### src/rtl/usb_wr_sched_pkg.sv
// Shared types and constants for the FX3 slave-FIFO write scheduler.
package usb_wr_sched_pkg;

  typedef enum logic [2:0] {
    ST_IDLE,
    ST_SEL,
    ST_BURST,
    ST_PKTEND,
    ST_GAP
  } state_t;

  localparam logic [1:0]  SLADDR_DP2 = 2'd2;
  localparam logic [1:0]  SLADDR_DP3 = 2'd3;
  localparam int unsigned GAP_CYCLES = 3;

  function automatic logic [1:0] sladdr_of(input logic ch);
    return ch ? SLADDR_DP3 : SLADDR_DP2;
  endfunction

endpackage

### src/rtl/usb_wr_sched_if.sv
// FX3 slave-FIFO write-side bus: socket flags in, strobes/address/data out.
interface usb_wr_sched_if;
  logic        FLAGA_i;
  logic        FLAGB_i;
  logic [1:0]  SLADDR_o;
  logic        SLCSn_o;
  logic        SLWRn_o;
  logic        PKTENDn_o;
  logic [31:0] DQ_o;

  modport master (
    input  FLAGA_i, FLAGB_i,
    output SLADDR_o, SLCSn_o, SLWRn_o, PKTENDn_o, DQ_o
  );

  modport slave (
    output FLAGA_i, FLAGB_i,
    input  SLADDR_o, SLCSn_o, SLWRn_o, PKTENDn_o, DQ_o
  );
endinterface

### src/rtl/usb_rr_arb.sv
// Two-requester round-robin arbiter; the requester not served last wins a tie.
module usb_rr_arb (
  input  logic       clk_i,
  input  logic       rstn_i,
  input  logic [1:0] req,
  input  logic       upd,
  input  logic       upd_ch,
  output logic       gnt
);

  logic last;

  // Reset to channel 1 so that channel 0 (dp2) is served first.
  always_ff @(posedge clk_i or negedge rstn_i) begin
    if (!rstn_i)  last <= 1'b1;
    else if (upd) last <= upd_ch;
  end

  always_comb begin
    gnt = req[1];
    if (&req) gnt = ~last;
  end

endmodule

### src/rtl/usb_wr_sched.sv
// Round-robin FX3 write scheduler for two FWFT FIFOs (dp2 -> socket 2, dp3 -> socket 3).
// Define USB_WR_SCHED_PKTEND_EN to commit short packets with PKTENDn after IDLE_TMO stall cycles.
module usb_wr_sched import usb_wr_sched_pkg::*; #(
  parameter int unsigned BURST_WORDS = 256,
  parameter int unsigned IDLE_TMO    = 64
) (
  input  logic        clk_i,
  input  logic        rstn_i,
  input  logic        en_i,
  input  logic        dp2_epty_i,
  input  logic        dp3_epty_i,
  input  logic [31:0] dp2_dt_i,
  input  logic [31:0] dp3_dt_i,
  output logic        dp2_rd_o,
  output logic        dp3_rd_o,
  output logic        dp2_done_o,
  output logic        dp3_done_o,
  output logic        busy_o,
  usb_wr_sched_if.master fx3
);

  localparam int unsigned    CW       = $clog2(BURST_WORDS + 1);
  localparam logic [CW-1:0]  CNT_FULL = CW'(BURST_WORDS);

  if (BURST_WORDS < 2 || BURST_WORDS > 1024) begin : g_bad_burst
    $error("usb_wr_sched: BURST_WORDS out of range 2..1024");
  end
  if (IDLE_TMO < 1 || IDLE_TMO > 255) begin : g_bad_tmo
    $error("usb_wr_sched: IDLE_TMO out of range 1..255");
  end

  state_t        state;
  logic          ch;        // granted channel: 0 = dp2, 1 = dp3
  logic [CW-1:0] cnt;
  logic [1:0]    gap_cnt;
  logic [1:0]    req;
  logic          gnt;
  logic          arb_upd;
  logic          cur_epty;
  logic          cur_flag;
  logic [31:0]   cur_dt;
  logic          wr_ok;

`ifdef USB_WR_SCHED_PKTEND_EN
  localparam logic [7:0] TMO = 8'(IDLE_TMO);
  logic [7:0] stall;
`else
  assign fx3.PKTENDn_o = 1'b1;
`endif

  assign req     = {~dp3_epty_i & fx3.FLAGB_i, ~dp2_epty_i & fx3.FLAGA_i};
  assign arb_upd = (state == ST_GAP) && (gap_cnt == 2'(GAP_CYCLES - 1));
  assign busy_o  = (state != ST_IDLE);

  usb_rr_arb u_arb (
    .clk_i  (clk_i),
    .rstn_i (rstn_i),
    .req    (req),
    .upd    (arb_upd),
    .upd_ch (ch),
    .gnt    (gnt)
  );

  always_comb begin
    cur_epty = ch ? dp3_epty_i : dp2_epty_i;
    cur_flag = ch ? fx3.FLAGB_i : fx3.FLAGA_i;
    cur_dt   = ch ? dp3_dt_i : dp2_dt_i;
    wr_ok    = (state == ST_BURST) && !cur_epty && cur_flag && (cnt < CNT_FULL);
  end

  // FWFT pop and data capture share one edge, so SLWRn_o and DQ_o line up a cycle later.
  assign dp2_rd_o = wr_ok & ~ch;
  assign dp3_rd_o = wr_ok & ch;

  always_ff @(posedge clk_i or negedge rstn_i) begin
    if (!rstn_i) begin
      state        <= ST_IDLE;
      ch           <= 1'b0;
      cnt          <= '0;
      gap_cnt      <= '0;
      dp2_done_o   <= 1'b0;
      dp3_done_o   <= 1'b0;
      fx3.SLADDR_o <= SLADDR_DP2;
      fx3.SLCSn_o  <= 1'b1;
      fx3.SLWRn_o  <= 1'b1;
      fx3.DQ_o     <= '0;
`ifdef USB_WR_SCHED_PKTEND_EN
      fx3.PKTENDn_o <= 1'b1;
      stall         <= '0;
`endif
    end else begin
      dp2_done_o  <= 1'b0;
      dp3_done_o  <= 1'b0;
      fx3.SLWRn_o <= 1'b1;
      case (state)
        ST_IDLE: begin
          if (en_i && (|req)) begin
            ch           <= gnt;
            fx3.SLADDR_o <= sladdr_of(gnt);
            fx3.SLCSn_o  <= 1'b0;
            state        <= ST_SEL;
          end
        end
        ST_SEL: begin
          cnt   <= '0;
`ifdef USB_WR_SCHED_PKTEND_EN
          stall <= '0;
`endif
          state <= ST_BURST;
        end
        ST_BURST: begin
          if (wr_ok) begin
            fx3.DQ_o    <= cur_dt;
            fx3.SLWRn_o <= 1'b0;
            cnt         <= cnt + 1'b1;
`ifdef USB_WR_SCHED_PKTEND_EN
            stall       <= '0;
`endif
          end else if (cnt == CNT_FULL) begin
            // Last word already strobed; the FX3 auto-commits the full packet.
            fx3.SLCSn_o <= 1'b1;
            dp2_done_o  <= ~ch;
            dp3_done_o  <= ch;
            gap_cnt     <= '0;
            state       <= ST_GAP;
          end
`ifdef USB_WR_SCHED_PKTEND_EN
          else if (cnt != '0 && stall == TMO) begin
            fx3.PKTENDn_o <= 1'b0;
            dp2_done_o    <= ~ch;
            dp3_done_o    <= ch;
            state         <= ST_PKTEND;
          end else if (stall != TMO) begin
            stall <= stall + 1'b1;
          end
`endif
        end
`ifdef USB_WR_SCHED_PKTEND_EN
        ST_PKTEND: begin
          fx3.PKTENDn_o <= 1'b1;
          fx3.SLCSn_o   <= 1'b1;
          gap_cnt       <= '0;
          state         <= ST_GAP;
        end
`endif
        ST_GAP: begin
          if (gap_cnt == 2'(GAP_CYCLES - 1)) state <= ST_IDLE;
          else                               gap_cnt <= gap_cnt + 1'b1;
        end
        default: state <= ST_IDLE;
      endcase
    end
  end

endmodule

### src/flat_wrapper.sv
// flat-port wrapper written by rule: the top's interface ports become plain ports
module usb_wr_sched_flat import usb_wr_sched_pkg::*;
#(
  parameter int unsigned BURST_WORDS = 256,
  parameter int unsigned IDLE_TMO    = 64
)
  (clk_i, rstn_i, en_i, dp2_epty_i, dp3_epty_i, dp2_dt_i, dp3_dt_i, dp2_rd_o, dp3_rd_o, dp2_done_o, dp3_done_o, busy_o, fx3_FLAGA_i, fx3_FLAGB_i, fx3_SLADDR_o, fx3_SLCSn_o, fx3_SLWRn_o, fx3_PKTENDn_o, fx3_DQ_o);
  usb_wr_sched_if fx3_i ();
  input  logic clk_i;
  input  logic rstn_i;
  input  logic en_i;
  input  logic dp2_epty_i;
  input  logic dp3_epty_i;
  input  logic [31:0] dp2_dt_i;
  input  logic [31:0] dp3_dt_i;
  output logic dp2_rd_o;
  output logic dp3_rd_o;
  output logic dp2_done_o;
  output logic dp3_done_o;
  output logic busy_o;
  input wire logic [$bits(fx3_i.FLAGA_i)-1:0] fx3_FLAGA_i;
  input wire logic [$bits(fx3_i.FLAGB_i)-1:0] fx3_FLAGB_i;
  output wire logic [$bits(fx3_i.SLADDR_o)-1:0] fx3_SLADDR_o;
  output wire logic [$bits(fx3_i.SLCSn_o)-1:0] fx3_SLCSn_o;
  output wire logic [$bits(fx3_i.SLWRn_o)-1:0] fx3_SLWRn_o;
  output wire logic [$bits(fx3_i.PKTENDn_o)-1:0] fx3_PKTENDn_o;
  output wire logic [$bits(fx3_i.DQ_o)-1:0] fx3_DQ_o;
  assign fx3_i.FLAGA_i = fx3_FLAGA_i;
  assign fx3_i.FLAGB_i = fx3_FLAGB_i;
  assign fx3_SLADDR_o = fx3_i.SLADDR_o;
  assign fx3_SLCSn_o = fx3_i.SLCSn_o;
  assign fx3_SLWRn_o = fx3_i.SLWRn_o;
  assign fx3_PKTENDn_o = fx3_i.PKTENDn_o;
  assign fx3_DQ_o = fx3_i.DQ_o;
  usb_wr_sched #(.BURST_WORDS(BURST_WORDS), .IDLE_TMO(IDLE_TMO)) u_core (.clk_i(clk_i), .rstn_i(rstn_i), .en_i(en_i), .dp2_epty_i(dp2_epty_i), .dp3_epty_i(dp3_epty_i), .dp2_dt_i(dp2_dt_i), .dp3_dt_i(dp3_dt_i), .dp2_rd_o(dp2_rd_o), .dp3_rd_o(dp3_rd_o), .dp2_done_o(dp2_done_o), .dp3_done_o(dp3_done_o), .busy_o(busy_o), .fx3(fx3_i));
endmodule
### config.mk
export PLATFORM = ihp-sg13g2
export DESIGN_NAME = usb_wr_sched_flat
export DESIGN_NICKNAME = d
export VERILOG_FILES = /design/src/rtl/usb_wr_sched_pkg.sv /design/src/rtl/usb_wr_sched_if.sv /design/src/rtl/usb_rr_arb.sv /design/src/rtl/usb_wr_sched.sv /design/src/flat_wrapper.sv
export SDC_FILE = /design/constraint.sdc
export NUM_CORES = 1
export LEC_CHECK = 0
export ABC_AREA = 0
export BUFFER_PORTS_ARGS = -buffer_cell sg13g2_buf_2
export CAP_MARGIN = 5
export CORE_MARGIN = 20
export CORE_UTILIZATION = 50
export CTS_CLUSTER_SIZE = 7
export DETAILED_ROUTE_END_ITERATION = 10
export PLACE_DENSITY = 0.82
export SETUP_SLACK_MARGIN = 0.1
export SYNTH_ARGS = -nofsm -noshare
export SYNTH_HDL_FRONTEND = slang
export SYNTH_SLANG_ARGS = --single-unit
### constraint.sdc
create_clock -name clk_i -period 1.5 [get_ports clk_i]
set_clock_uncertainty 0.05 [all_clocks]
set_input_delay 0.225 -clock clk_i [delete_from_list [all_inputs] [get_ports clk_i]]
set_output_delay 0.225 -clock clk_i [all_outputs]
set_load 0.02 [all_outputs]
# == Word-level counts from Yosys, hierarchy flattened ==
# Index checks and enable logic that the tools add are counted.
# totals
inputBits,71
wordCells,80
reg_bits,54
out_inout_bits,42
# classes
bitwise_logic,8
n_eq_ne,11
n_mux,28
n_reduce_logical,19
order_cmp,1
n_addsub,2
# op_table
cell,n
$mux 32,1
$pmux 9 s2,1
$mux 1,15
$mux 3,4
$pmux 3 s4,1
$reduce_and 4->1,3
$add 9x1->9 const B,1
$eq 9x9->1 const B,1
$lt 9x9->1 const B,1
$mux 9,1
$ne 2x2->1 const B,4
$reduce_and 2->1,4
$mux 2,3
$reduce_bool 2->1,3
$logic_and 1x1->1,5
$and 1x1->1,4
$ne 2x1->1 const B,2
$not 1->1,4
$pmux 2 s2,1
$eq 3x1->1 const B,1
$eq 3x2->1 const B,1
$eq 3x3->1 const B,1
$logic_not 3->1,1
$reduce_bool 3->1,1
other kinds (5),5

# == Longest topological paths before layout ==
# Gate-level depths: netlist of the first run.
# depth
word_depth,7
depth_mapped,7
ltp_nobuf,4

# == Cells and area by module ==
# Synthesis of the first run repeated with hierarchy kept, for this count alone.
# unflattened
hier_cells,222
hier_area_um2,4846.3
# modules_own_cells
mod,seq_area_each_um2,n_inst,cells_per_inst,area_per_inst_um2
usb_wr_sched,2498.4,1,217,4762.8
usb_rr_arb,49.0,1,5,83.5

# == Worst setup path after synthesis of the first run ==
# No wires, ideal clock.
# synth_path
path_kind,input to register
start,in dp2_epty_i
end,reg u_core.fx3.DQ_o[10] (netlist name)
arrival_ps,911
required_ps,1331
stages,7
path_slack_ps,420
cell_sequence,nand2b_2 > o21ai_1 > buf_2 > nand2_2 > buf_8 > buf_16 > mux2_1
# synth_between
elab_chain_cells,6
# synth_rtl
element,line_no,rtl
from (decl),flat_wrapper.sv:12,input logic dp2_epty_i;
$mux 1,usb_wr_sched.sv:65,cur_epty = ch ? dp3_epty_i : dp2_epty_i;
$logic_not 1->1,usb_wr_sched.sv:68,wr_ok = (state == ST_BURST) && !cur_epty && cur_flag && (cnt < CNT_FULL);
$logic_and 1x1->1 (3 in a row),usb_wr_sched.sv:68,
$reduce_and 2->1 (no line),n/a,
# No other way between the ends.
# A chain may end at the register's enable or synchronous reset.

# == Final worst setup path of the first run ==
# layout_path
start,reg u_core.state[0]
end,out dp2_rd_o
# layout_between
elab_chain_cells,5
# layout_rtl
element,line_no,rtl
from (decl),usb_wr_sched.sv:32,state_t state;
from (signal assigned),usb_wr_sched.sv:77,state <= ST_IDLE;
from (signal assigned),usb_wr_sched.sv:101,state <= ST_SEL;
from (signal assigned),usb_wr_sched.sv:109,state <= ST_BURST;
$eq 3x2->1,usb_wr_sched.sv:68,
$logic_and 1x1->1 (3 in a row),usb_wr_sched.sv:68,
$and 1x1->1,usb_wr_sched.sv:72,assign dp2_rd_o = wr_ok & ~ch;
to (decl),flat_wrapper.sv:16,output logic dp2_rd_o;
# No other way between the ends.

==> impl_metrics.py, run 1 <==
metrics = {
    "worst_hold_path": {
        "hold_class": "in2async",
    },
    "floorplanning": {
        "pin_count": 113,
        "rows": 25,
        "n_tap_cell": 0,
        "core_um2": 9250,
        "die_w_um": 138,
        "die-area_um2": 19100,
        "start_util_pct": 52.1,
        "die_y_um": 138,
    },
    "finish": {
        "syn2layout_area_growth_pct": 23.9,
        "layout.filler_cells": 448,
        "n_antenna_cell": 0,
        "regArea_um2": 2550,
        "final_nets": 425,
        "multiInputGateArea_um2": 1970,
        "final_cells": 356,
        "final_layout_size_suffix_gt1_share_pct": 36.8,
    },
    "logic_synthesis": {
        "yosys_warnings": 1,
        "synth.mux.area_fraction_pct": 27.2,
        "synth_largest_area_cell": "dfrbpq_1",
        "syn_area_um2": 4820,
        "synth_cell_type_count": 29,
        "synth_area_leaders": "dfrbpq_1 53%, mux2_1 26%, buf_16 2.8%",
        "synth_top_area_share_pct": 52.8,
        "synth_area_per_cell_um2": 22.0,
        "synth_simple_gate_area_share_pct": 10.7,
        "synth_comb_area_leader": "multiplexers",
        "synthXorXnorAreaFrac_pct": 0.301,
        "synth-compound-area-share_pct": 2.56,
        "synth_most_common_cell": "mux2_1",
        "syn_inst": 219,
        "synthTopCellsByCount": "68 x mux2_1, 52 x dfrbpq_1, 15 x nor2_1",
        "synthFlopType": "dfrbpq_1",
        "ys_seq_elements": 52,
        "seq_area_frac_synth_pct": 52.8,
    },
    "cts": {
        "ctsHoldBuffers": 0,
        "numCtsBuffers": 9,
        "cts-root-buf": "buf_4",
        "clk_path_buf_depth": 2,
        "ctsHtreeMaxLevel": 3,
        "clk_pin_slew_worst_paths_ns": 0.05,
        "cts.sinks": 52,
        "insertion_delay_ns": 0.22,
        "cts_tree": "built",
    },
    "detailed_routing": {
        "drt_iter0_drc": 123,
        "first_pass_iters": 4,
        "routed_wl_um": 9720,
        "ant_nets": 0,
        "viasPerCell": 5.70,
        "drc_errors": 0,
        "routed-via-count": 2029,
        "drt-wirelength-per-cell_um": 27.3,
    },
    "critical_path": {
        "critical_path.max_fanout": 8,
        "criticalPathCategory": "reg2out",
        "r2r-start": "u_core.state[0]",
        "reg2reg_depth": 6,
        "setup.worst_path.start_class": "flop",
        "cp-end-kind": "primary output",
        "reg2reg_to": "u_core.fx3.DQ_o[2]",
        "rrSetupSlack_ns": 0.19,
        "worst_ep_arrival_time_ns": 1.07,
        "required_ns": 1.22,
    },
    "sta": {
        "relSlewSlack_pct": 91.1,
        "rsz0062_at_grt": "true",
        "fmax_mhz": 744,
        "hold_violations": 0,
        "finalCritPeriodShare_pct": 89.6,
        "worstMarginPinSlew_ns": 0.223,
        "final.min_clock_period_ns": 1.34,
        "drv_fanout": 0,
        "setup-violations-final": 0,
        "whs_ns": 0.179,
        "drv_slew": 0,
        "fin_tns_setup_ns": 0,
    },
    "placement": {
        "place_hpwl_um": 8200,
        "routabilityCongestion": 0.581,
        "place_inst": 342,
        "portBuffers": 110,
    },
    "power_and_ir_drop": {
        "pwr-share-comb_pct": 35.5,
        "switchingPower_w": 0.00134,
        "p_per_area_nw_per_um2": 861,
        "power.internal_w": 0.00380,
        "sw_frac_of_total_pct": 26.1,
        "power.clock.fraction_pct": 10.0,
        "p_seq_share_pct": 54.5,
        "ir_worst_vdd_v": 0.00882,
        "p_leak_nw": 248,
    },
    "grt": {
        "grt_pass1_wl_um": 14500,
        "grt_pass1_vias": 2076,
        "grt_use_total_pct": 6.84,
        "grt_max_degree": 9,
        "grt_antenna_before_repair": 0,
        "gr-total-overflow": 0,
    },
    "status": {
        "status": "complete, no violations",
    },
    "flow_run": {
        "maxCapViolCount": 0,
    },
}
## state kept, by name (all words and copies together), names as in the netlist
signal	flops
u_core.ch	1
u_core.cnt	9
u_core.dp2_done_o	1
u_core.dp3_done_o	1
u_core.fx3.DQ_o	32
u_core.fx3.SLCSn_o	1
u_core.fx3.SLWRn_o	1
u_core.gap_cnt	2
u_core.state	3
u_core.u_arb.last	1
## critical path: stages, from the launching register on
cell      delay [ns]
dfrbpq_1        0.22
nand2b_2        0.16
nor3_2          0.15
buf_8           0.12
and2_1          0.09
buf_2           0.10
## timing repair
item,in CTS,in global routing
pin swaps,0,1
setup endpoints to repair,1,2
setup buffers,0,1
resized for setup,1,3
## cells by family (layout without fill, tap and decap cells)
logic type                count (synthesis)  count (layout)
AOI/OAI and AO/OA                        13              13
muxes                                    72              72
buffers and inverters                    26             162
and+or+nand+nor                          54              54
xor gates and xnor gates                  1               1
DFF                                      52              52
other                                     1               2
## cell usage in the layout (no fill, tap or decap), drive strengths merged
cell type / n
a21oi: 2
o21ai: 9
and3: 1
tiehi: 2
nand3: 6
mux2: 72
a21o: 1
and2: 3
nand4: 4
nor2: 15
buf: 145
nor3: 3
dfrbpq: 52
and4: 1
inv: 17
xor2: 1
nor2b: 5
nand2b: 6
a22oi: 1
nand2: 3
nand3b: 4
nor4: 3
## metrics by stage
stage	util, %	setup slack [ns]	cell area [µm²]	power (W)
6_report	64.5	0.157	5970	0.00514
4_1_cts	64.2	0.122	5940	0.00515
3_3_place_gp	62.5	0.225	5790	0.00459
2_1_floorplan	-	0.420	4830	0.00403
3_5_place_dp	62.5	0.169	5790	0.00464
5_1_grt	64.5	0.0643	5970	0.00537
## power groups by stage
stage                     sequential [W]  combinational, W  clock (W)
after floorplan                  0.00303           0.00101          0
after global placement           0.00282           0.00178          0
after detailed placement         0.00283           0.00181          0
after CTS                        0.00281           0.00181   0.000533
after global routing             0.00284           0.00195   0.000578
final                            0.00280           0.00183   0.000514
## area by class of cell
class / count / area share (%)
Clock buffer: 9 / 2.19
Timing Repair Buffer: 136 / 20.3
Multi-Input combinational cell: 140 / 33.1
Clock inverter: 4 / 0.365
Sequential cell: 52 / 42.7
Inverter: 13 / 1.19
Tie cell: 2 / 0.243
## worst max path at each step
stage / from / to / slack [ns] / cells past startpoint
finish: u_core.state[0] / dp2_rd_o / 0.16 / 5
global route: u_core.state[0] / dp2_rd_o / 0.06 / 5
CTS: u_core.state[0] / dp2_rd_o / 0.12 / 5
detailed placement: dp2_epty_i / u_core.fx3.DQ_o[2] / 0.17 / 6
global placement: dp2_epty_i / u_core.fx3.DQ_o[2] / 0.22 / 6
floorplan: dp2_epty_i / u_core.fx3.DQ_o[10] / 0.42 / 7
## layer usage
| layer | global-route usage (%) | part of all wire, % | routed length [µm] | vias to the layer above |
|---|---|---|---|---|
| Metal5 | 0 | 0 | 0 | - |
| Metal2 | 18.7 | 56 | 5460 | 919 |
| Metal1 | - | - | - | 1070 |
| Metal3 | 9.83 | 41 | 4030 | 40 |
| Metal4 | 0 | 2.3 | 228 | 0 |
(Power assumes the default switching activity.)
==> run 2, diff against run 1 <==
--- a/config.mk
+++ b/config.mk
@@ -10,10 +10,12 @@
 export CAP_MARGIN = 5
 export CORE_MARGIN = 20
 export CORE_UTILIZATION = 50
+export CTS_BUF_LIST = sg13g2_buf_16
 export CTS_CLUSTER_SIZE = 7
 export DETAILED_ROUTE_END_ITERATION = 10
 export PLACE_DENSITY = 0.82
 export SETUP_SLACK_MARGIN = 0.1
+export SLEW_MARGIN = 20
 export SYNTH_ARGS = -nofsm -noshare
 export SYNTH_HDL_FRONTEND = slang
 export SYNTH_SLANG_ARGS = --single-unit
==> impl_metrics.py, run 2 (same netlist as run 1, synthesis figures left out) <==
metrics = {
    "finish": {
        "final_cells": 355,
        "largest_reg_flops": 32,
        "n_antenna_cell": 0,
        "regMostFlops": "u_core.fx3.DQ_o",
        "finish.utilization_pct": 67.3,
        "top_regs": "u_core.fx3.DQ_o: 32 flops, u_core.cnt: 9 flops, u_core.state: 3 flops",
        "final_nets": 424,
        "syn2layout_area_growth_pct": 29.2,
        "layout.filler_cells": 421,
        "final_layout_size_suffix_gt1_share_pct": 36.9,
        "final_common_cell": "buf_2",
        "most-common-layout-cells": "112 x buf_2, 68 x mux2_1, 52 x dfrbpq_1, 22 x buf_1, 17 x inv_1",
    },
    "power_and_ir_drop": {
        "power_w": 0.00590,
        "p_leak_nw": 242,
        "power.clock.fraction_pct": 21.6,
        "power.internal_w": 0.00444,
        "switchingPower_w": 0.00146,
        "ir_worst_vdd_v": 0.00975,
        "sw_frac_of_total_pct": 24.8,
        "p_per_area_nw_per_um2": 947,
        "p_seq_share_pct": 47.7,
        "pwr-share-comb_pct": 30.6,
    },
    "detailed_routing": {
        "wl_metal4_um": 109,
        "first_pass_iters": 4,
        "wl_metal3_um": 4060,
        "drc_errors": 0,
        "routed_wl_um": 9920,
        "drt-wirelength-per-cell_um": 28.0,
        "routed-via-count": 2051,
        "drt_iter0_drc": 139,
        "viasPerCell": 5.78,
        "wl_metal2_um": 5760,
        "ant_nets": 0,
    },
    "critical_path": {
        "critical_path.max_fanout": 8,
        "reg2reg_depth": 5,
        "setup.worst_path.start_class": "flop",
        "criticalPathCategory": "reg2out",
        "rrSetupSlack_ns": 0.25,
        "cp-end-kind": "primary output",
        "worst_ep_arrival_time_ns": 1.01,
        "setup.worst_path.start": "u_core.state[0]",
        "critPathCapture": "dp2_rd_o",
        "reg2reg_to": "u_core.cnt[6]",
        "required_ns": 1.22,
        "r2r-start": "u_core.ch",
    },
    "placement": {
        "portBuffers": 110,
        "place_inst": 342,
        "dp_slack_ns": 0.169,
        "routabilityCongestion": 0.581,
        "place_hpwl_um": 8200,
    },
    "flow_run": {
        "maxCapViolCount": 0,
    },
    "sta": {
        "fmax_mhz": 779,
        "setup-violations-final": 0,
        "hold_violations": 0,
        "fin_tns_setup_ns": 0,
        "worstMarginPinSlew_ns": 0.223,
        "worst_slack_ns": 0.216,
        "final.min_clock_period_ns": 1.28,
        "finalCritPeriodShare_pct": 85.6,
        "relSlewSlack_pct": 91.1,
        "drv_slew": 0,
        "drv_fanout": 0,
        "rsz0062_at_grt": "false",
    },
    "cts": {
        "ctsHtreeMaxLevel": 3,
        "cts.sinks": 52,
        "cts-root-buf": "buf_16",
        "insertion_delay_ns": 0.16,
        "numCtsBuffers": 9,
        "clk_pin_slew_worst_paths_ns": 0.02,
        "cts_setup_buffers": 0,
        "cts_tree": "built",
        "clk_path_buf_depth": 2,
        "ctsHoldBuffers": 0,
    },
    "grt": {
        "grt_use_total_pct": 6.98,
        "grt_pass1_vias": 2085,
        "gr-total-overflow": 0,
        "grt_max_degree": 9,
        "grt_pass1_wl_um": 14700,
        "grt_antenna_before_repair": 0,
    },
    "floorplanning": {
        "die_w_um": 138,
        "rows": 25,
        "pin_count": 113,
        "die-area_um2": 19100,
        "start_util_pct": 52.1,
        "die_y_um": 138,
        "n_tap_cell": 0,
        "core_um2": 9250,
    },
    "worst_hold_path": {
        "hold_class": "in2async",
    },
    "status": {
        "status": "complete, no violations",
    },
}
[run 2: worst min-delay path by stage]
| stage | startpoint | to | slack, ns | cells past startpoint |
|---|---|---|---|---|
| global placement | u_core.u_arb.last | u_core.u_arb.last | 0.23 | 2 |
| global route | rstn_i | u_core.fx3.DQ_o[15] | 0.25 | 1 |
| detailed placement | u_core.u_arb.last | u_core.u_arb.last | 0.26 | 2 |
| finish | rstn_i | u_core.fx3.DQ_o[15] | 0.25 | 1 |
| CTS | dp3_epty_i | u_core.ch | 0.24 | 4 |
| floorplan | u_core.u_arb.last | u_core.u_arb.last | 0.21 | 2 |
[run 2: layer usage]
metal / up-vias / part of all wire [%] / GRT usage, %
Metal1: 1068 / - / -
Metal2: 952 / 58 / 19.2
Metal3: 31 / 41 / 9.90
Metal4: 0 / 1.1 / 0
Metal5: - / 0 / 0
[run 2: per-stage QoR]
step           area, µm²  hold WS [ns]
2_1_floorplan       4830         0.214
3_3_place_gp        5790         0.230
3_5_place_dp        5790         0.255
4_1_cts             6220         0.239
5_1_grt             6230         0.246
6_report            6230         0.251
[run 2: critical path: stages (launching register included)]
cell and delay (ns):
dfrbpq_1 0.21, nand2b_2 0.16, nor3_2 0.12, buf_2 0.15
and2_1 0.11, buf_2 0.10
[run 2: repair_timing]
item                                    in CTS  in global routing
endpoints found under the setup margin       0                  3
endpoints found under the hold margin        0                  0
gates resized for setup                      0                  2
[run 2: power by group through the flow]
stage               sequential, W  clock, W  combinational, W
floorplan                 0.00303         0           0.00101
global placement          0.00282         0           0.00178
detailed placement        0.00283         0           0.00181
CTS                       0.00282   0.00129           0.00182
global route              0.00286   0.00134           0.00192
finish                    0.00281   0.00127           0.00181
[run 2: cell type report]
cell class                      count  area, µm²  area share (%)
Tie cell                            2       14.5           0.233
Sequential cell                    52       2550            40.9
Clock inverter                      4       21.8           0.350
Timing Repair Buffer              135       1190            19.1
Clock buffer                        9        408            6.56
Inverter                           13       70.8            1.14
Multi-Input combinational cell    140       1970            31.7
==> run 3, diff against run 2 <==
--- a/config.mk
+++ b/config.mk
@@ -5,7 +5,7 @@
 export SDC_FILE = /design/constraint.sdc
 export NUM_CORES = 1
 export LEC_CHECK = 0
-export ABC_AREA = 0
+export ABC_AREA = 1
 export BUFFER_PORTS_ARGS = -buffer_cell sg13g2_buf_2
 export CAP_MARGIN = 5
 export CORE_MARGIN = 20
==> impl_metrics.py, run 3 <==
metrics = {
    "power_and_ir_drop": {
        "p_leak_nw": 227,
        "p_per_area_nw_per_um2": 928,
        "ir_worst_vdd_v": 0.00757,
    },
    "critical_path": {
        "criticalPathCategory": "reg2reg",
        "critPathMostFrequentCell": "buf_1",
        "critPathBufInv": 4,
        "worst_ep_arrival_time_ns": 1.22,
        "critical_path.cell_chain": "inv_1 > buf_1 > buf_1 > buf_1 > nand2b_1 > o21ai_1 > a21oi_1",
        "setup.worst_path.start_class": "flop",
        "cp_top_family": "buffers and inverters",
        "required_ns": 1.48,
        "critical_path.max_fanout": 8,
        "cp-end-kind": "flop",
        "max_stage_delay_ns": 0.22,
        "slowest_stage": "dfrbpq_1",
    },
    "worst_hold_path": {
        "hold_class": "in2reg",
    },
    "finish": {
        "most-common-layout-cells": "112 x buf_2, 52 x dfrbpq_1, 43 x o21ai_1, 41 x nor2_1, 39 x a21oi_1",
        "top_regs": "u_core.fx3.DQ_o: 32 flops, u_core.cnt: 9 flops, u_core.state: 3 flops",
        "final_layout_size_suffix_gt1_share_pct": 28.2,
        "largest_reg_flops": 32,
        "layout.filler_cells": 447,
        "final_common_cell": "buf_2",
        "regMostFlops": "u_core.fx3.DQ_o",
        "syn2layout_area_growth_pct": 32.3,
        "n_antenna_cell": 0,
        "final_nets": 519,
    },
    "placement": {
        "portBuffers": 110,
        "place_hpwl_um": 9130,
        "routabilityCongestion": 0.597,
    },
    "floorplanning": {
        "die_w_um": 137,
        "core_um2": 9160,
        "pin_count": 113,
        "die-area_um2": 18800,
        "start_util_pct": 51.6,
        "n_tap_cell": 0,
        "die_y_um": 137,
        "rows": 25,
    },
    "detailed_routing": {
        "drc_errors": 0,
        "routed_wl_um": 11200,
        "drt-wirelength-per-cell_um": 25.0,
        "routed-via-count": 2537,
        "wl_metal4_um": 374,
        "ant_nets": 0,
        "wl_metal2_um": 6100,
        "wl_metal3_um": 4770,
        "first_pass_iters": 5,
        "viasPerCell": 5.64,
        "drt_iter0_drc": 211,
    },
    "logic_synthesis": {
        "synth_area_per_cell_um2": 15.3,
        "syn_area_um2": 4730,
        "synth_largest_area_cell": "dfrbpq_1",
        "synthFlopType": "dfrbpq_1",
        "seq_area_frac_synth_pct": 53.9,
        "yosys_warnings": 1,
        "syn_inst": 309,
        "synth_most_common_cell": "dfrbpq_1",
        "synth_area_leaders": "dfrbpq_1 54%, o21ai_1 8.2%, a21oi_1 7.5%",
        "synth_cell_type_count": 22,
        "ys_seq_elements": 52,
        "synth_top_area_share_pct": 53.9,
        "synthTopCellsByCount": "52 x dfrbpq_1, 43 x o21ai_1, 41 x nor2_1",
    },
    "cts": {
        "ctsResizeCount": 0,
        "cts-root-buf": "buf_16",
        "clk_pin_slew_worst_paths_ns": 0.02,
        "cts_tree": "built",
        "cts.sinks": 52,
        "ctsHoldBuffers": 0,
        "cts_setup_buffers": 0,
        "insertion_delay_ns": 0.16,
        "ctsHtreeMaxLevel": 3,
        "clk_path_buf_depth": 2,
        "numCtsBuffers": 9,
    },
    "sta": {
        "final.min_clock_period_ns": 1.24,
        "worstMarginPinSlew_ns": 0.277,
        "setup-violations-final": 0,
        "fmax_mhz": 805,
        "drv_slew": 0,
        "drv_fanout": 0,
        "hold_violations": 0,
        "relSlewSlack_pct": 88.9,
        "finalCritPeriodShare_pct": 82.8,
        "fin_tns_setup_ns": 0,
        "rsz0062_at_grt": "false",
        "whs_ns": 0.221,
    },
    "flow_run": {
        "maxCapViolCount": 0,
    },
    "grt": {
        "grt_use_total_pct": 8.20,
        "grt_max_degree": 9,
        "grt_antenna_before_repair": 0,
        "grt_pass1_wl_um": 17300,
        "gr-total-overflow": 0,
        "grt_pass1_vias": 2596,
    },
    "status": {
        "status": "complete, no violations",
    },
}
[run 3: cell count changes after synthesis, moves of 4 or more]
cell      delta
buf_4        +4
o21ai_1     +34
inv_1        +8
nor2_1      +26
nand2b_1    +33
mux2_2       -4
mux2_1      -68
nand2_1     +28
a21oi_1     +37
[run 3: cell families (layout without fill, tap and decap cells)]
logic type	Yosys count	count (layout)	synth area share, %
AND/OR/NAND/NOR	132	132	23.1
AO/OA/AOI/OAI	83	83	16.0
flip-flops	52	52	53.9
buffers and inverters	41	181	6.87
other	1	2	0.153
[run 3: per-stage QoR]
| step | total power [W] | util, % | cell area, µm² | setup slack (ns) | cells |
|---|---|---|---|---|---|
| 2_1_floorplan | 0.00381 | - | 4740 | 0.426 | 310 |
| 3_3_place_gp | 0.00446 | 63.6 | 5830 | 0.245 | 437 |
| 3_5_place_dp | 0.00453 | 63.6 | 5830 | 0.197 | 437 |
| 4_1_cts | 0.00583 | 68.3 | 6260 | 0.248 | 450 |
| 5_1_grt | 0.00609 | 68.3 | 6260 | 0.125 | 450 |
| 6_report | 0.00581 | 68.3 | 6260 | 0.258 | 450 |
[run 3: path summary, 6_finish.rpt]
path / from / to / slack (ns) / cells after the start
worst max-delay path: u_core.ch / u_core.fx3.DQ_o[7] / 0.26 / 7
worst min-delay path: en_i / u_core.fx3.SLCSn_o / 0.22 / 3
worst max register to register: u_core.ch / u_core.fx3.DQ_o[7] / 0.26 / 7
worst min register to register: u_core.u_arb.last / u_core.u_arb.last / 0.24 / 2
max in group asynchronous: rstn_i / u_core.fx3.DQ_o[5] / 0.71 / 3
min in group asynchronous: rstn_i / u_core.ch / 0.24 / 1
[run 3: worst register-to-register path, stage by stage, from the launching register on]
cell and delay (ns):
dfrbpq_1 0.22, inv_1 0.09, buf_1 0.16, buf_1 0.18
buf_1 0.19, nand2b_1 0.08, o21ai_1 0.06, a21oi_1 0.09
[run 3: metal layers]
| metal | track usage, % | up-vias | share of wire (%) |
|---|---|---|---|
| Metal3 | 12.1 | 57 | 42 |
| Metal2 | 21.5 | 1151 | 54 |
| Metal4 | 0.419 | 0 | 3.3 |
| Metal5 | 0 | - | 0 |
| Metal1 | - | 1329 | - |
[run 3: cell type report]
class                           instances  area, µm²  share of cell area (%)
Clock inverter                          4       21.8                   0.348
Clock buffer                            9        408                    6.52
Inverter                               23        129                    2.06
Multi-Input combinational cell        215       1850                    29.6
Timing Repair Buffer                  145       1290                    20.6
Tie cell                                2       14.5                   0.232
Sequential cell                        52       2550                    40.7
[run 3: power by group]
| group | internal, W | switching (W) |
|---|---|---|
| Sequential | 0.00262 | 0.000206 |
| Clock | 0.000879 | 0.000400 |
| Combinational | 0.000646 | 0.00106 |
